==> src/rtl/qft_twiddle_feeder.sv <==
// Feeds amplitudes plus controlled-phase twiddles to the complex multiplier, with a matching valid/index delay line.
// Optional QFT_INVERSE_EN: honour inv and conjugate the rotated twiddle.
`ifndef TOTAL_WIDTH
`define TOTAL_WIDTH 16
`endif
`ifndef FRAC_WIDTH
`define FRAC_WIDTH 14
`endif

module qft_twiddle_feeder #(
    parameter int LOG_N    = 3,
    parameter int MULT_LAT = 3
) (
    input  logic                             clk,
    input  logic                             rst_n,
    input  logic                             start,
    input  logic [3:0]                       k,
    input  logic [LOG_N-1:0]                 ctrl_mask,
    input  logic [LOG_N-1:0]                 tgt_mask,
    input  logic                             inv,
    input  logic                             in_valid,
    output logic                             in_ready,
    input  logic signed [`TOTAL_WIDTH-1:0]   in_re,
    input  logic signed [`TOTAL_WIDTH-1:0]   in_im,
    output logic signed [`TOTAL_WIDTH-1:0]   ar,
    output logic signed [`TOTAL_WIDTH-1:0]   ai,
    output logic signed [`TOTAL_WIDTH-1:0]   br,
    output logic signed [`TOTAL_WIDTH-1:0]   bi,
    output logic                             feed_valid,
    output logic [LOG_N-1:0]                 feed_idx,
    output logic                             prod_valid,
    output logic [LOG_N-1:0]                 prod_idx,
    output logic                             busy,
    output logic                             done,
    output logic                             cfg_err
);
    localparam int DATA_W = `TOTAL_WIDTH;
    localparam int FRAC_W = `FRAC_WIDTH;
    localparam int N      = 1 << LOG_N;
    localparam int CNT_W  = $clog2(MULT_LAT + 1);
    localparam logic [LOG_N-1:0] LAST_IDX = LOG_N'(N - 1);

    // Table entries are held in Q30 and rounded half-up to the working fraction width.
    function automatic logic signed [DATA_W-1:0] round_q30(input longint q30);
        longint r;
        r = (q30 + (longint'(1) <<< (29 - FRAC_W))) >>> (30 - FRAC_W);
        return r[DATA_W-1:0];
    endfunction

    function automatic logic signed [DATA_W-1:0] cos_tab(input logic [3:0] kk);
        case (kk)
            4'd1:    return round_q30(-64'sd1073741824);
            4'd2:    return round_q30(64'sd0);
            4'd3:    return round_q30(64'sd759250125);
            4'd4:    return round_q30(64'sd992008094);
            4'd5:    return round_q30(64'sd1053110176);
            4'd6:    return round_q30(64'sd1068571464);
            4'd7:    return round_q30(64'sd1072448455);
            4'd8:    return round_q30(64'sd1073418433);
            default: return round_q30(64'sd1073741824);
        endcase
    endfunction

    function automatic logic signed [DATA_W-1:0] sin_tab(input logic [3:0] kk);
        case (kk)
            4'd1:    return round_q30(64'sd0);
            4'd2:    return round_q30(64'sd1073741824);
            4'd3:    return round_q30(64'sd759250125);
            4'd4:    return round_q30(64'sd410903207);
            4'd5:    return round_q30(64'sd209476638);
            4'd6:    return round_q30(64'sd105245103);
            4'd7:    return round_q30(64'sd52686014);
            4'd8:    return round_q30(64'sd26350943);
            default: return round_q30(64'sd0);
        endcase
    endfunction

    typedef enum logic [1:0] {IDLE, RUN, DRAIN} state_t;

    state_t                    state, state_nxt;
    logic [LOG_N-1:0]          idx;
    logic [3:0]                k_q;
    logic [LOG_N-1:0]          ctrl_q, tgt_q;
    logic [CNT_W-1:0]          drain_cnt;
    logic                      xfer;
    logic                      rot_p0;
    logic signed [DATA_W-1:0]  br_p0, bi_p0;
    logic                      vld_p [MULT_LAT];
    logic [LOG_N-1:0]          idx_p [MULT_LAT];

`ifdef QFT_INVERSE_EN
    logic inv_q;
`else
    logic unused_inv;
    assign unused_inv = inv;
`endif

    assign xfer = in_valid & in_ready;

    always_ff @(posedge clk or negedge rst_n) begin
        if (!rst_n) state <= IDLE;
        else        state <= state_nxt;
    end

    always_comb begin
        state_nxt = state;
        in_ready  = 1'b0;
        done      = 1'b0;
        busy      = (state != IDLE);
        case (state)
            IDLE:  if (start) state_nxt = RUN;
            RUN: begin
                in_ready = 1'b1;
                if (in_valid && idx == LAST_IDX) state_nxt = DRAIN;
            end
            DRAIN: begin
                if (drain_cnt == '0 && prod_valid && prod_idx == LAST_IDX) begin
                    done      = 1'b1;
                    state_nxt = IDLE;
                end
            end
            default: state_nxt = IDLE;
        endcase
    end

    always_ff @(posedge clk or negedge rst_n) begin
        if (!rst_n) begin
            idx       <= '0;
            k_q       <= '0;
            ctrl_q    <= '0;
            tgt_q     <= '0;
            cfg_err   <= 1'b0;
            drain_cnt <= '0;
`ifdef QFT_INVERSE_EN
            inv_q     <= 1'b0;
`endif
        end else begin
            if (state == IDLE && start) begin
                idx     <= '0;
                k_q     <= k;
                ctrl_q  <= ctrl_mask;
                tgt_q   <= tgt_mask;
                cfg_err <= (k == 4'd0) || (k > 4'(LOG_N));
`ifdef QFT_INVERSE_EN
                inv_q   <= inv;
`endif
            end
            if (xfer && idx != LAST_IDX) idx <= idx + 1'b1;
            if (xfer && idx == LAST_IDX)
                drain_cnt <= CNT_W'(MULT_LAT);
            else if (state == DRAIN && drain_cnt != '0)
                drain_cnt <= drain_cnt - 1'b1;
        end
    end

    // Stage p0: twiddle selection for the amplitude being accepted this cycle.
    always_comb begin
        rot_p0 = ((idx & ctrl_q) == ctrl_q) && ((idx & tgt_q) != '0) && !cfg_err;
        br_p0  = round_q30(64'sd1073741824);
        bi_p0  = '0;
        if (rot_p0) begin
            br_p0 = cos_tab(k_q);
            bi_p0 = sin_tab(k_q);
`ifdef QFT_INVERSE_EN
            if (inv_q) bi_p0 = -sin_tab(k_q);
`endif
        end
    end

    // Stage p1: registered operands to the multiplier.
    always_ff @(posedge clk or negedge rst_n) begin
        if (!rst_n) begin
            ar         <= '0;
            ai         <= '0;
            br         <= '0;
            bi         <= '0;
            feed_valid <= 1'b0;
            feed_idx   <= '0;
        end else if (xfer) begin
            ar         <= in_re;
            ai         <= in_im;
            br         <= br_p0;
            bi         <= bi_p0;
            feed_valid <= 1'b1;
            feed_idx   <= idx;
        end else begin
            ar         <= '0;
            ai         <= '0;
            br         <= '0;
            bi         <= '0;
            feed_valid <= 1'b0;
        end
    end

    // Stages p2..: valid/index line matched to the multiplier latency.
    always_ff @(posedge clk or negedge rst_n) begin
        if (!rst_n) begin
            for (int i = 0; i < MULT_LAT; i++) begin
                vld_p[i] <= 1'b0;
                idx_p[i] <= '0;
            end
        end else begin
            vld_p[0] <= feed_valid;
            idx_p[0] <= feed_idx;
            for (int i = 1; i < MULT_LAT; i++) begin
                vld_p[i] <= vld_p[i-1];
                idx_p[i] <= idx_p[i-1];
            end
        end
    end

    assign prod_valid = vld_p[MULT_LAT-1];
    assign prod_idx   = idx_p[MULT_LAT-1];

endmodule

==> config.mk <==
export PLATFORM = asap7
export DESIGN_NAME = qft_twiddle_feeder
export DESIGN_NICKNAME = d
export VERILOG_FILES = /design/src/rtl/qft_twiddle_feeder.sv
export SDC_FILE = /design/constraint.sdc
export NUM_CORES = 1
export LEC_CHECK = 0
export ABC_CLOCK_PERIOD_IN_PS = 180
export BUFFER_PORTS_ARGS = -buffer_cell BUFx3_ASAP7_75t_R
export CAP_MARGIN = 40
export CELL_PAD_IN_SITES_DETAIL_PLACEMENT = 1
export CELL_PAD_IN_SITES_GLOBAL_PLACEMENT = 2
export CORE_MARGIN = 1.5
export CORE_UTILIZATION = 31
export CORNER = BC
export CTS_CLUSTER_SIZE = 40
export DETAILED_ROUTE_END_ITERATION = 10
export HOLD_SLACK_MARGIN = 5.0
export PLACE_DENSITY_LB_ADDON = 0.1
export SYNTH_ARGS = -nofsm -noshare
export SYNTH_HDL_FRONTEND = slang
export SYNTH_SLANG_ARGS = --single-unit
==> constraint.sdc <==
# times in ps, capacitances in fF
create_clock -name clk -period 180 [get_ports clk]
set_clock_uncertainty 15 [all_clocks]
set_input_delay 9 -clock clk [delete_from_list [all_inputs] [get_ports clk]]
set_output_delay 9 -clock clk [all_outputs]
set_load 2 [all_outputs]
==> asap7_excerpts/config.mk <==
# Excerpt of asap7/config.mk
# A value set with ?= is a default, which the design's own settings replace.
export DONT_USE_CELLS          = *x1p*_ASAP7* *xp*_ASAP7*
export DONT_USE_CELLS          += SDF* ICG*
export MIN_ROUTING_LAYER       ?= M2
export MIN_CLK_ROUTING_LAYER   ?= M4
export MAX_ROUTING_LAYER       ?= M7
==> asap7_excerpts/tech.lef <==
# Excerpt of asap7/lef/asap7_tech_1x_201209.lef
LAYER M2
  TYPE ROUTING ;
  DIRECTION HORIZONTAL ;
  WIDTH 0.018 ;
  PITCH 0.045 0.036 ;
END M2
LAYER M3
  TYPE ROUTING ;
  DIRECTION VERTICAL ;
  PITCH 0.036 ;
  WIDTH 0.018 ;
END M3
LAYER M4
  TYPE ROUTING ;
  DIRECTION HORIZONTAL ;
  PITCH 0.048 ;
  WIDTH 0.024 ;
END M4
LAYER M5
  TYPE ROUTING ;
  DIRECTION VERTICAL ;
  PITCH 0.048 ;
  WIDTH 0.024 ;
END M5
LAYER M6
  TYPE ROUTING ;
  DIRECTION HORIZONTAL ;
  PITCH 0.064 ;
  WIDTH 0.032 ;
END M6
LAYER M7
  TYPE ROUTING ;
  DIRECTION VERTICAL ;
  PITCH 0.064 ;
  WIDTH 0.032 ;
  TYPE ROUTING ;
  DIRECTION VERTICAL ;
END M7
# Excerpt of asap7/lef/asap7sc7p5t_28_R_1x_220121a.lef
SITE asap7sc7p5t
  CLASS CORE ;
  SIZE 0.054 BY 0.270 ;
END asap7sc7p5t
==> asap7_excerpts/setRC.tcl <==
# Excerpt of asap7/setRC.tcl
# Resistance in kohm and capacitance in fF, per um of wire. Final timing uses extracted values instead.
set_layer_rc -layer M2 -resistance 4.62311E-02 -capacitance 1.84542E-01
set_layer_rc -layer M3 -resistance 3.63251E-02 -capacitance 1.53955E-01
set_layer_rc -layer M4 -resistance 2.03083E-02 -capacitance 1.89434E-01
set_layer_rc -layer M5 -resistance 1.93005E-02 -capacitance 1.71593E-01
set_layer_rc -layer M6 -resistance 1.18619E-02 -capacitance 1.76146E-01
set_layer_rc -layer M7 -resistance 1.25311E-02 -capacitance 1.47030E-01
set_wire_rc -signal -resistance 3.23151E-02 -capacitance 1.73323E-01
set_wire_rc -clock -resistance 5.13971E-02 -capacitance 1.44549E-01
==> asap7_excerpts/cells.lib <==
/* Parts of the Liberty data used for synthesis and timing (excerpt, values as in the source).
   Cells: for some kinds of gate, the type with the most instances after synthesis (run 1). Some
   cells of the worst setup path after layout (run 1) are included. Delay tables are given for some
   arcs of that path. All files have the units and conditions of the first. Everything else is left
   out. */
/* asap7/lib/NLDM/asap7sc7p5t_INVBUF_RVT_FF_nldm_220122.lib.gz */
library (asap7sc7p5t_INVBUF_RVT_FF_nldm_211120) {
  delay_model : table_lookup;
  capacitive_load_unit (1,ff);
  leakage_power_unit : "1pW";
  time_unit : "1ps";
  voltage_unit : "1V";
  nom_temperature : 0;
  nom_voltage : 0.77;
  operating_conditions (PVT_0P77V_0C) {
    process : 1;
    temperature : 0;
    voltage : 0.77;
  }
  lu_table_template (delay_template_7x7_x1) {
    variable_1 : input_net_transition;
    variable_2 : total_output_net_capacitance;
  }
  cell (INVx1_ASAP7_75t_R) {
    area : 0.04374;
    leakage_power () {
      value : 32.6162;
    }
    pin (Y) {
      direction : output;
      function : "!A";
      timing () {
        related_pin : "A";
        timing_sense : negative_unate;
        timing_type : combinational;
        cell_rise (delay_template_7x7_x1) {
          index_1 ("5, 10, 20, 40, 80, 160, 320");
          index_2 ("0.72, 1.44, 2.88, 5.76, 11.52, 23.04, 46.08");
          values ( \
            "5.14806, 7.10554, 10.9386, 18.4988, 33.611, 63.8098, 124.057", \
            "6.61307, 8.77241, 12.5882, 20.1878, 35.2695, 65.3812, 125.717", \
            "8.68634, 11.5546, 16.0743, 23.6779, 38.7117, 68.7532, 129.057", \
            "11.5826, 15.3862, 21.4407, 30.6086, 45.8807, 76.0423, 136.01", \
            "15.5679, 20.7902, 28.861, 41.2033, 59.6935, 89.9615, 149.886", \
            "21.3729, 28.3053, 39.0587, 55.8996, 80.5968, 117.616, 178.899", \
            "30.1036, 39.2435, 53.6985, 75.924, 109.691, 159.007, 233.942" \
          );
        }
      }
    }
    pin (A) {
      direction : input;
      capacitance : 0.683716;
      rise_capacitance : 0.683678;
      fall_capacitance : 0.683716;
    }
  }
}
/* asap7/lib/NLDM/asap7sc7p5t_SIMPLE_RVT_FF_nldm_211120.lib.gz */
library (asap7sc7p5t_SIMPLE_RVT_FF_nldm_250407) {
  lu_table_template (delay_template_7x7) {
    variable_1 : input_net_transition;
    variable_2 : total_output_net_capacitance;
  }
  cell (AND2x2_ASAP7_75t_R) {
    area : 0.08748;
    cell_leakage_power : 91.3895;
    leakage_power () {
      value : 91.3895;
    }
    pin (Y) {
      direction : output;
      function : "(A * B)";
    }
    pin (A) {
      direction : input;
      capacitance : 0.565527;
      rise_capacitance : 0.565527;
      fall_capacitance : 0.554236;
    }
    pin (B) {
      direction : input;
      capacitance : 0.577011;
      rise_capacitance : 0.576139;
      fall_capacitance : 0.577011;
    }
  }
  cell (OR5x1_ASAP7_75t_R) {
    area : 0.11664;
    pin (Y) {
      direction : output;
      function : "(A) + (B) + (C) + (D) + (E)";
      timing () {
        related_pin : "E";
        timing_sense : positive_unate;
        timing_type : combinational;
        cell_fall (delay_template_7x7) {
          index_1 ("5, 10, 20, 40, 80, 160, 320");
          index_2 ("0.72, 1.44, 2.88, 5.76, 11.52, 23.04, 46.08");
          values ( \
            "31.5083, 34.6834, 39.835, 48.3359, 63.0679, 90.3514, 143.77", \
            "32.3439, 35.5111, 40.6736, 49.1681, 63.9006, 91.1815, 144.6", \
            "33.7983, 36.968, 42.1233, 50.6051, 65.3382, 92.6386, 146.06", \
            "36.176, 39.3605, 44.5211, 53.0345, 67.7755, 95.0875, 148.482", \
            "39.1863, 42.4702, 47.7857, 56.4203, 71.3412, 98.781, 152.188", \
            "43.464, 46.8916, 52.3713, 61.2829, 76.4368, 104.05, 157.606", \
            "50.9656, 54.6716, 60.5459, 69.905, 85.5438, 113.487, 167.243" \
          );
        }
      }
    }
    pin (A) {
      direction : input;
      capacitance : 0.56734;
      rise_capacitance : 0.56734;
      fall_capacitance : 0.565436;
    }
    pin (B) {
      direction : input;
      capacitance : 0.522478;
      rise_capacitance : 0.511084;
      fall_capacitance : 0.522478;
    }
    pin (C) {
      direction : input;
      capacitance : 0.520474;
      rise_capacitance : 0.508527;
      fall_capacitance : 0.520474;
    }
    pin (D) {
      direction : input;
      capacitance : 0.52088;
      rise_capacitance : 0.508005;
      fall_capacitance : 0.52088;
    }
    pin (E) {
      direction : input;
      capacitance : 0.561649;
      rise_capacitance : 0.547954;
      fall_capacitance : 0.561649;
    }
  }
}
/* asap7/lib/NLDM/asap7sc7p5t_SEQ_RVT_FF_nldm_220123.lib */
library (asap7sc7p5t_SEQ_RVT_FF_nldm_220123) {
  cell (DFFASRHQNx1_ASAP7_75t_R) {
    area : 0.37908;
    leakage_power () {
      value : 190.671;
    }
    pin (QN) {
      direction : output;
      function : "IQN";
    }
    pin (CLK) {
      direction : input;
      capacitance : 0.503152;
      rise_capacitance : 0.503152;
      fall_capacitance : 0.502958;
    }
    pin (D) {
      direction : input;
      capacitance : 0.623429;
      rise_capacitance : 0.623429;
      fall_capacitance : 0.620511;
    }
    pin (RESETN) {
      direction : input;
      capacitance : 0.802909;
      rise_capacitance : 0.802909;
      fall_capacitance : 0.800303;
    }
    pin (SETN) {
      direction : input;
      capacitance : 1.16446;
      rise_capacitance : 1.16211;
      fall_capacitance : 1.16446;
    }
    ff (IQN,IQNN) {
      clear : "!SETN";
      clocked_on : "CLK";
      next_state : "!D";
      preset : "!RESETN";
    }
  }
}
# Yosys cells after proc, flatten, opt, wreduce, memory -nomap -nowiden
# Memories as Yosys holds them, arrays and structs flattened.
# Cells that the tools add are included.
[classes]
add_sub_neg = 2
magnitude_cmp = 1
n_eq_ne = 9
mux = 18
bitwise = 3
reduce_logical = 20
[ops]
columns = ["operator", "count"]
rows = [
  ["16-bit 2-to-1 mux", 6],
  ["2-bit 2-to-1 mux", 5],
  ["1-bit logical AND", 9],
  ["2-bit nonzero test", 4],
  ["3-bit AND", 2],
  ["3-bit equality test, second input constant", 2],
  ["3-bit 2-to-1 mux", 2],
  ["2-bit inequality test, second input constant", 3],
  ["2-bit one-hot mux with 3 select lines", 1],
  ["4-bit by 2-bit greater-than comparator with 1-bit output, second input constant", 1],
  ["2-bit zero test", 2],
  ["4-bit zero test", 1],
  ["1-bit 2-to-1 mux", 4],
  ["3-bit by 1-bit adder with 3-bit output, second input constant", 1],
  ["3-bit equality test", 1],
  ["3-bit inequality test, second input constant", 1],
  ["3-bit AND reduction", 1],
  ["3-bit nonzero test", 1],
  ["2-bit by 1-bit equality test with 1-bit output, second input constant", 1],
  ["2-bit equality test, second input constant", 1],
  ["2-bit by 1-bit subtractor with 2-bit output, second input constant", 1],
  ["1-bit AND", 1],
  ["1-bit zero test", 1],
  ["1-bit logical OR", 1],
]
[totals]
reg_bits = 98
romBits = 496
word_cells = 74
memories = 2
[mem_list]
columns = ["memory", "depth", "width", "rd", "rd_ports_with_merged_regs", "write_ports", "line_no", "text"]
rows = [
  ["(no name shown)", 16, 16, 1, 0, 0, "51", "case (kk)"],
  ["(no name shown)", 16, 15, 1, 0, 0, "65", "case (kk)"],
]

# Logic depth before layout (Yosys ltp)
# Gate-level depths: netlist (run 1).
[depth]
word_depth = 6
ltp_mapped = 6
mapped_depth_nobuf = 5

# Worst setup path before layout (run 1)
# No wires, ideal clock.
[synth_timing]
path_type = "register to register"
from = "register state[1]"
to = "register br[2]"
setup_ps = 14.8
arrival_ps = 164.9
required_ps = 150.2
setup_slack_ps = -14.7
stages_incl_launch_ff = 7
synth_period_minus_slack_ps = 194.7
path_cell_list = "DFFASRHQNx1 -> INVx2 -> OR3x2 -> NOR2x2 -> AND3x2 -> BUFx6f -> AND3x2"
[synth_between]
elab_chain_cells = 4
[synth_rtl]
columns = ["item", "line_no", "text"]
rows = [
  ["start, declared", "80", "state_t state, state_nxt;"],
  ["start signal, assigned", "102", "else state <= state_nxt;"],
  ["2-bit by 1-bit equality test with 1-bit output", "110", "case (state)"],
  ["1-bit 2-to-1 mux", "110", ""],
  ["1-bit AND", "98", "assign xfer = in_valid & in_ready;"],
  ["16-bit 2-to-1 mux", "179", "end else if (xfer) begin"],
  ["end signal, assigned", "182", "br <= br_p0;"],
  ["end, declared", "27", "output logic signed [`TOTAL_WIDTH-1:0] br,"],
]
# Every way passes these cells.
# A chain may end at the register's enable or synchronous reset.

# Worst setup path in the final report (run 1)
[layout_timing]
from = "register idx_p, in the netlist prod_idx[2]"
to = "output port done"
[layout_between]
elab_chain_cells = 4
[layout_rtl]
columns = ["item", "line_no", "text"]
rows = [
  ["start, declared", "89", "logic [LOG_N-1:0] idx_p [MULT_LAT];"],
  ["start signal, assigned by index", "207", "idx_p[i] <= idx_p[i-1];"],
  ["3-bit equality test", "117", "if (drain_cnt == '0 && prod_valid && prod_idx == LAST_IDX) begin"],
  ["1-bit logical AND", "117", ""],
  ["1-bit 2-to-1 mux", "117", ""],
  ["1-bit 2-to-1 mux", "110", ""],
  ["end, declared", "34", "output logic done,"],
]
# Every way passes these cells.

# The excerpt's cells in the synthesized netlist (run 1)
[synth_cell_usage]
columns = ["cell_type", "count", "total_area_um2"]
rows = [
  ["DFFASRHQNx1", 93, 35.254],
  ["INVx1", 90, 3.937],
  ["AND2x2", 48, 4.199],
  ["OR5x1", 1, 0.117],
  ["other types (28)", 116, 10.993],
  ["total", 348, 54.500],
]

# Cell delays on the worst setup path of the routed design (run 1)
# Loads are pin plus wire capacitance. Wire resistance can move a delay away from a plain table lookup.
[layout_launch]
path_type = "register to output"
launch_clk_at_ps = 47.5
[layout_arcs]
columns = ["cell_type", "pins", "edge_in_out", "input_wire_delay_ps", "in_slew_ps", "load_fF", "arc_delay_ps"]
rows = [
  ["DFFASRHQNx1", "CLK->QN", "rise->fall", 0.0, 19.0, 1.60, 45.1],
  ["OR5x1", "E->Y", "fall->fall", 0.2, 20.2, 1.74, 37.9],
  ["INVx1", "A->Y", "fall->rise", 0.3, 17.2, 0.64, 7.8],
  ["AND2x2", "A->Y", "rise->rise", 0.0, 8.8, 0.91, 14.5],
  ["BUFx3", "A->Y", "rise->rise", 0.1, 7.0, 2.19, 13.0],
]
[layout_capture]
arrival_ps = 166.6
required_ps = 156.0
setup_slack_ps = -10.6

==> impl_metrics.yaml, run 1 <==
grt:
  grt.total_usage_pct: 6.38
  grt_overflow: 0
  grt_start_max_net_pins: 45
  grt_first_pass_wirelength_mm: 2.15
  top_usage_layer: "M2"
  use_m3_pct: 12.9
  m4_usage_pct: 1.87
  use_m2_pct: 13.8
  first_global_vias: 4252
sta:
  worst_pin_slew_ps: 86.5
  min_period_ps: 191
  setup_ws_ps: -10.6
  fmax_mhz: 5250
  fin_tns_setup_ps: -12.1
  worst_hold_slack_ps: 7.03
  rsz0062_at_grt: "yes"
  hold_violations: 0
  fin_crit_sh_pct: 106
  maxSlewHeadroom_pct: 73.0
  setup_violations: 2
  drv_slew: 0
cells_and_area:
  diodes: 0
  drive_above_1_share_pct: 57.7
  stdcell_area_um2: 90.5
  finalNetCount: 840
  syn2layout_area_growth_pct: 66.0
detailed_routing:
  drtPass1Iterations: 3
  drcViolationCount: 0
  vias_per_cell: 5.17
  postRouteAntennaNets: 0
  wl_per_cell_um: 1.72
  via_count: 4610
  drtIter0Drc: 93
  routed_wl_mm: 1.53
yosys:
  synth_top_area_share_pct: 64.7
  synthTopCellsByArea: "DFFASRHQNx1, AND2x2, INVx1"
  ys_seq_elements: 93
  synth_cell_type_count: 32
  synth.avg_cell_area_um2: 0.157
  synthCells: 348
  synth_area_um2: 54.5
  synth_top_area_cell: "DFFASRHQNx1"
  yosysSeqAreaShare_pct: 64.7
  yosysWarnings: 1
critical_path:
  startpoint_type: "flip-flop"
  cp-end-kind: "primary output"
  worstSetupPathType: "reg2out"
  crit_required_ps: 156
  worstReg2RegStart: "state[1]"
  crit_path_start: "prod_idx[2]"
  arrival_ps: 167
  crit_fanout: 2
power_and_ir_drop:
  vdd_drop_max_mv: 5.94
  pwr-share-seq_pct: 37.7
  power_switching_w: 0.000879
  p_per_area_nw_per_um2: 27500
  clockPowerShare_pct: 15.8
  power_frac_comb_pct: 46.5
  power.leakage_nw: 45.7
  internal-power_w: 0.00161
  switching_share_pct: 35.3
status:
  status: "complete, but fails checks"
  violations: "negative setup slack"
placement:
  io_buffers: 120
  placed_cell_area_um2: 72.4
  gp_congestion: 0.536
  dp_hpwl_um: 887
floorplan:
  dieArea_um2: 264
  die_w_um: 16.3
  start_util_pct: 31.8
  io_pins: 123
  core_um2: 171
  die_y_um: 16.3
  row_count: 48
hold_path:
  hold_class: "in2reg"
  hp-start: "k[2]"
clock_tree:
  clockBufferDepth: 2
  cts_buffers: 9
  cts.sinks: 93
  tritoncts: "done"
  clk_latency_ps: 48
  htreeDepth: 3
  clk_pin_slew_ps: 19
  cts-root-buf: "BUFx4"
run:
  cap_violations: 0
## power by group through the flow
stage | clock network, W | logic (W) | registers, W
4_1_cts | 0.000404 | 0.00110 | 0.000940
3_3_place_gp | 0 | 0.000994 | 0.000957
3_5_place_dp | 0 | 0.00100 | 0.000960
2_1_floorplan | 0 | 0.000696 | 0.000951
6_report | 0.000393 | 0.00116 | 0.000940
5_1_grt | 0.000423 | 0.00122 | 0.000950
## critical path: stages, from the launching register on
cell and delay [ps]:
DFFASRHQNx1 45, OR5x1 38, INVx1 8, AND2x2 14, BUFx3 13
## cells in the mapped netlist, drive strengths merged
cell type,count
AO21,28
TIEHI,1
XOR2,1
AND3,11
BUF,24
XNOR2,2
OR3,4
OAI21,3
AND4,5
MAJ,1
NAND2,8
OR2,1
NOR2,11
AND2,48
OA21,7
OA211,2
AO22,1
TIELO,1
OA222,1
OAI22,1
OR5,1
DFFASRHQN,93
INV,91
OR4,2
## area by class of cell
class                      instances  area (um2)
clock buffer                      12        1.14
multi-input combinational        139        13.8
inverter                          91        3.99
sequential                        93        35.3
timing repair buffer             365        29.2
tie                               94        4.11
tap                               96        2.80
clock inverter                     2       0.146
fill                            1278        81.0
## sequential cells by signal (all words and copies together) (netlist names)
signal and cells:
cfg_err 1, bi 13, br 14, ai 16, feed_idx 3, vld_p 2, ar 16, state 2
prod_valid 1, feed_valid 1, idx_p 6, prod_idx 3, k_q 4, drain_cnt 2, tgt_q 3, idx 3
ctrl_q 3
## worst paths after layout
kind                            cells after the start          end  slack (ps)
worst max register to register                      5       br[15]          -1
worst min register to register                      1  prod_idx[0]          15
worst max-delay path                                4         done         -11
min in group asynchronous                           7     idx_p[5]          12
max in group asynchronous                           8       br[13]          79
worst min-delay path                                6       k_q[2]           7
## cells by family (layout without fill, tap and decap cells)
group | after synthesis | count (layout) | synth area share [%]
AO/OA/AOI/OAI | 43 | 43 | 7.70
XOR/XNOR | 3 | 3 | 0.883
adder cells (fa/ha/maj) | 1 | 1 | 0.241
buffers and inverters | 115 | 470 | 11.0
flip-flops | 93 | 93 | 64.7
other | 2 | 94 | 0.161
AND/OR/NAND/NOR | 91 | 92 | 15.3
## cell usage in the layout (no fill, tap or decap), types with 2 or more instances in the layout
cell         Yosys  routed
OAI21x1          3       3
BUFx6f           3       8
DFFASRHQNx1     93      93
AND2x2          48      47
BUFx2           19     219
INVx1           90      90
NAND2x1          8       8
AND3x2           5       4
XNOR2x2          2       2
BUFx4            0       9
AO21x1          28      28
NOR2x2           2       2
TIEHIx1          1      93
OA21x2           7       7
OA211x2          2       2
INVx3            0       2
AND3x1           6       4
NOR2x1           9       9
BUFx3            2     141
AND4x2           3       3
OR3x1            3       3
AND3x4           0       4
AND4x1           2       2
## metrics by stage
step	setup WS [ps]	total power (W)	utilization, %	instances
floorplan	-12.4	0.00165	-	440
global placement	-0.195	0.00195	42.2	656
detailed placement	-1.03	0.00196	42.2	656
CTS	-14.5	0.00244	49.0	811
global route	-19.2	0.00259	52.8	892
finish	-10.6	0.00249	52.8	892
## what timing repair did
item | 4_1_cts | 5_1_grt
pin swaps | 2 | 10
hold buffers | 137 | 79
gates resized for setup | 2 | 7
cloned | 1 | 0
endpoints found under the hold margin | 147 | 30
setup buffers | 3 | 2
setup endpoints to repair | 13 | 21
## layer usage
layer | wire [um] | vias to the layer above
M7 | 0 | -
M5 | 64 | 2
M3 | 786 | 204
M6 | 0 | 0
M2 | 575 | 2534
M1 | - | 1809
M4 | 108 | 61
No activity file was read; power rests on OpenSTA's default activity.
==> run 2, diff against run 1 <==
--- a/config.mk
+++ b/config.mk
@@ -5,13 +5,13 @@
 export SDC_FILE = /design/constraint.sdc
 export NUM_CORES = 1
 export LEC_CHECK = 0
-export ABC_CLOCK_PERIOD_IN_PS = 180
+export ABC_CLOCK_PERIOD_IN_PS = 200
 export BUFFER_PORTS_ARGS = -buffer_cell BUFx3_ASAP7_75t_R
 export CAP_MARGIN = 40
 export CELL_PAD_IN_SITES_DETAIL_PLACEMENT = 1
 export CELL_PAD_IN_SITES_GLOBAL_PLACEMENT = 2
 export CORE_MARGIN = 1.5
-export CORE_UTILIZATION = 31
+export CORE_UTILIZATION = 35
 export CORNER = BC
 export CTS_CLUSTER_SIZE = 40
 export DETAILED_ROUTE_END_ITERATION = 10
==> constraint.sdc (replaced) <==
# times in ps, capacitances in fF
create_clock -name clk -period 200 [get_ports clk]
set_clock_uncertainty 15 [all_clocks]
set_input_delay 10 -clock clk [delete_from_list [all_inputs] [get_ports clk]]
set_output_delay 10 -clock clk [all_outputs]
set_load 2 [all_outputs]
==> impl_metrics.yaml, run 2 (synthesized netlist as in run 1, its figures left out) <==
status:
  status: "complete, but fails checks"
  violations: "negative setup slack"
detailed_routing:
  routed_wl_mm: 1.55
  drt-m2-wl_um: 555
  drcViolationCount: 0
  drtIter0Drc: 109
  via_count: 4609
  drtPass1Iterations: 2
  postRouteAntennaNets: 0
  wl_m4_um: 116
  wl_per_cell_um: 1.77
  vias_per_cell: 5.24
  route.m3.wl_um: 812
floorplan:
  die_y_um: 15.5
  core_um2: 151
  die_w_um: 15.5
  start_util_pct: 36.1
  row_count: 45
  io_pins: 123
  dieArea_um2: 240
sta:
  drv_slew: 0
  min_period_ps: 202
  setup_ws_ps: -1.82
  hold_violations: 0
  rsz0062_at_grt: "yes"
  fmax_mhz: 4960
  worst_pin_slew_ps: 136
  fin_crit_sh_pct: 101
  maxSlewHeadroom_pct: 57.6
  setup_violations: 4
grt:
  grt.total_usage_pct: 6.77
  grt_first_pass_wirelength_mm: 2.09
  first_global_vias: 4197
  grt_overflow: 0
  grt_start_max_net_pins: 41
power_and_ir_drop:
  internal-power_w: 0.00149
  pwr-share-seq_pct: 36.8
  power_switching_w: 0.000823
  p_per_area_nw_per_um2: 25800
  power_frac_comb_pct: 46.0
  power.leakage_nw: 45.1
  clockPowerShare_pct: 17.2
  finalPower_w: 0.00231
  switching_share_pct: 35.6
  vdd_drop_max_mv: 6.94
clock_tree:
  cts_buffers: 9
  cts.sinks: 93
  tritoncts: "done"
  clk_pin_slew_ps: 21
  clockBufferDepth: 2
  clk_latency_ps: 49
  htreeDepth: 3
  cts-root-buf: "BUFx4"
placement:
  io_buffers: 120
  gp_congestion: 0.520
  placedCellCount: 642
  dp_hpwl_um: 864
  pre_cts_slack_ps: 8.90
cells_and_area:
  layout_commonest_cell: "BUFx2"
  drive_above_1_share_pct: 57.1
  diodes: 0
  finalNetCount: 832
  utilization_pct: 59.2
  syn2layout_area_growth_pct: 63.9
  layout_common_cells: "BUFx2, BUFx3, DFFASRHQNx1, TIEHIx1, INVx1"
  layoutNonFillerInstCount: 880
  largest_registers: "ai (16), ar (16), br (14)"
critical_path:
  ff2ff_path_depth: 6
  cp-end-kind: "flip-flop"
  reg2reg_to: "ar[1]"
  startpoint_type: "flip-flop"
  crit_fanout: 40
  arrival_ps: 224
  rrSetupSlack_ps: -2
  worstReg2RegStart: "state[1]"
  crit_required_ps: 222
  worstSetupPathType: "reg2reg"
hold_path:
  hp-start: "in_valid"
  min_path_cells: 7
  worstHoldEndpoint: "idx[1]"
  hold_class: "in2reg"
run:
  cap_violations: 0
## run 2: changes by cell type in the layout (fill, tap and decap cells not counted), sizes merged
cell / previous run / this run
AND3: 12 / 11
BUF: 377 / 369
INV: 93 / 96
## run 2: final cells by class
| class | instances | area [um2] |
|---|---|---|
| Tie cell | 94 | 4.11 |
| Timing Repair Buffer | 358 | 28.5 |
| Clock buffer | 11 | 1.17 |
| Clock inverter | 5 | 0.423 |
| Fill cell | 1168 | 61.6 |
| Sequential cell | 93 | 35.3 |
| Tap cell | 90 | 2.62 |
| Multi-Input combinational cell | 138 | 13.3 |
| Inverter | 91 | 3.99 |
## run 2: power groups by stage
stage	registers (W)	logic, W	clock network, W
global placement	0.000866	0.000842	0
finish	0.000849	0.00106	0.000398
detailed placement	0.000870	0.000850	0
floorplan	0.000856	0.000624	0
CTS	0.000848	0.000996	0.000403
global route	0.000857	0.00111	0.000423
## run 2: worst max path at each step
stage | cells after the start | slack (ps) | start | to
2_1_floorplan | 6 | 5 | state[1] | br[2]
3_3_place_gp | 5 | 11 | state[1] | br[15]
3_5_place_dp | 5 | 9 | state[1] | br[15]
4_1_cts | 7 | 3 | state[1] | ctrl_q[0]
5_1_grt | 6 | -6 | state[1] | ar[1]
6_report | 6 | -2 | state[1] | ar[1]
## run 2: metal layers
layer  share of wire [%]  track usage [%]  vias up
M7                     0                0        -
M2                    36             14.6     2511
M6                     0                0        0
M1                     -                -     1793
M4                   7.5             2.55       69
M3                    52             13.4      236
M5                   4.4             2.61        0
## run 2: repair_timing
action | in CTS | in global routing
hold endpoints to repair | 150 | 51
setup buffers | 2 | 2
hold buffers | 134 | 84
resized for setup | 0 | 3
endpoints found under the setup margin | 1 | 8
pin swaps | 1 | 0
## run 2: per-stage QoR
| stage | area, um2 | setup TNS (ps) | hold slack (ps) |
|---|---|---|---|
| 6_report | 89.3 | -3.32 | 11.8 |
| 4_1_cts | 82.9 | 0 | -32.8 |
| 2_1_floorplan | 58.5 | 0 | -21.9 |
| 3_3_place_gp | 71.3 | 0 | 8.30 |
| 3_5_place_dp | 71.3 | 0 | 8.46 |
| 5_1_grt | 89.3 | -51.3 | 9.79 |
## run 2: critical path: stages (launching register included)
cell and delay, ps:
DFFASRHQNx1 48, INVx2 7, OR3x2 28, INVx1 13, BUFx6f 19, AND2x2 25
BUFx2 13
==> run 3, diff against run 2 <==
==> constraint.sdc (replaced) <==
# times in ps, capacitances in fF
create_clock -name clk -period 200 [get_ports clk]
set_clock_uncertainty 15 [all_clocks]
set_input_delay 10 -clock clk [delete_from_list [all_inputs] [get_ports clk]]
set_output_delay 10 -clock clk [all_outputs]
set_load 5 [all_outputs]
==> impl_metrics.yaml, run 3 (synthesized netlist as in run 1, its figures left out) <==
status:
  status: "completed"
sta:
  setup_violations: 0
  worst_pin_slew_ps: 136
  fin_tns_setup_ps: 0
  fmax_mhz: 5100
  min_period_ps: 196
  setup_ws_ps: 3.74
  rsz0062_at_grt: "yes"
  maxSlewHeadroom_pct: 57.4
  drv_slew: 0
  hold_violations: 0
  worst_hold_slack_ps: 11.9
  fin_crit_sh_pct: 98.1
detailed_routing:
  drtIter0Drc: 67
  wl_per_cell_um: 1.76
  route.m3.wl_um: 811
  drtPass1Iterations: 4
  wl_m4_um: 106
  routed_wl_mm: 1.55
  drcViolationCount: 0
  postRouteAntennaNets: 0
  vias_per_cell: 5.19
  drt-m2-wl_um: 565
  via_count: 4573
critical_path:
  worstReg2RegStart: "state[1]"
  cp-end-kind: "primary output"
  worstSetupPathType: "reg2out"
  rrSetupSlack_ps: 4
  crit_required_ps: 175
  ff2ff_path_depth: 6
  arrival_ps: 171
  reg2reg_to: "ar[1]"
  startpoint_type: "flip-flop"
  crit_path_start: "drain_cnt[0]"
  crit_fanout: 2
cells_and_area:
  layout_common_cells: "BUFx2, BUFx3, DFFASRHQNx1, TIEHIx1, INVx1"
  diodes: 0
  layoutNonFillerInstCount: 881
  drive_above_1_share_pct: 57.1
  syn2layout_area_growth_pct: 64.1
  n_fill_cell: 1178
  finalNetCount: 833
  layout_commonest_cell: "BUFx2"
  largest_registers: "ai (16), ar (16), br (14)"
clock_tree:
  cts-root-buf: "BUFx4"
  clockBufferDepth: 2
  cts_buffers: 9
  cts.sinks: 93
  tritoncts: "done"
  htreeDepth: 3
  clk_latency_ps: 49
  clk_pin_slew_ps: 20
placement:
  pre_cts_slack_ps: 8.90
  placedCellCount: 642
  gp_congestion: 0.520
  io_buffers: 120
  dp_hpwl_um: 864
floorplan:
  start_util_pct: 36.1
  die_w_um: 15.5
  dieArea_um2: 240
  core_um2: 151
  die_y_um: 15.5
  io_pins: 123
  row_count: 45
hold_path:
  hp-start: "in_valid"
  min_path_cells: 7
  worstHoldEndpoint: "idx[1]"
  hold_class: "in2reg"
grt:
  grt_start_max_net_pins: 41
  grt_overflow: 0
  grt.total_usage_pct: 6.77
  first_global_vias: 4197
  grt_first_pass_wirelength_mm: 2.09
power_and_ir_drop:
  power.leakage_nw: 45.2
  finalPower_w: 0.00240
  vdd_drop_max_mv: 6.21
  p_per_area_nw_per_um2: 26900
run:
  cap_violations: 0
-- run 3: cell count changes in the layout (fill, tap and decap cells not counted) --
cell / delta
BUFx3: +1
-- run 3: timing repair --
item / in CTS / in global routing
hold buffers: 134 / 84
pin swaps: 1 / 0
setup buffers: 2 / 3
endpoints found under the hold margin: 150 / 51
resized for setup: 0 / 4
setup endpoints to repair: 1 / 8
-- run 3: worst max-delay path by stage --
stage          endpoint  slack [ps]  depth (start not counted)
2_1_floorplan     br[2]           5                          6
3_3_place_gp     br[15]          11                          5
3_5_place_dp     br[15]           9                          5
4_1_cts            done        0.04                          5
5_1_grt            done          -2                          5
6_report           done           4                          5
-- run 3: per-layer routing --
layer | global-route usage (%) | share of wire (%)
M2 | 14.6 | 36
M3 | 13.4 | 52
M4 | 2.55 | 6.8
M5 | 2.61 | 4.4
M6 | 0 | 0
M7 | 0 | 0
-- run 3: power breakdown --
part | leakage (nW) | switching (W) | internal, W
combinational | 33.9 | 0.000587 | 0.000568
sequential | 10.1 | 0.0000815 | 0.000768
clock | 1.19 | 0.000245 | 0.000153
total | 45.2 | 0.000913 | 0.00149
-- run 3: final cells by class --
| type | instances | area, um2 | area share, % |
|---|---|---|---|
| tap | 90 | 2.62 | 2.93 |
| clock inverter | 5 | 0.423 | 0.473 |
| clock buffer | 11 | 1.17 | 1.30 |
| inverter | 91 | 3.99 | 4.47 |
| multi-input combinational | 138 | 13.3 | 14.9 |
| timing repair buffer | 359 | 28.6 | 32.0 |
| tie | 94 | 4.11 | 4.60 |
| sequential | 93 | 35.3 | 39.4 |
-- run 3: stage by stage --
| stage | util, % | cell area [um2] |
|---|---|---|
| after floorplan | - | 58.5 |
| after global placement | 47.3 | 71.3 |
| after detailed placement | 47.3 | 71.3 |
| after CTS | 54.9 | 82.9 |
| after global routing | 59.3 | 89.4 |
| final | 59.3 | 89.4 |
-- run 3: worst max-delay path: stages, from the launching register on --
cell	delay (ps)
DFFASRHQNx1	47
NAND2x1	8
OR5x1	30
INVx1	8
AND2x2	15
BUFx6f	14
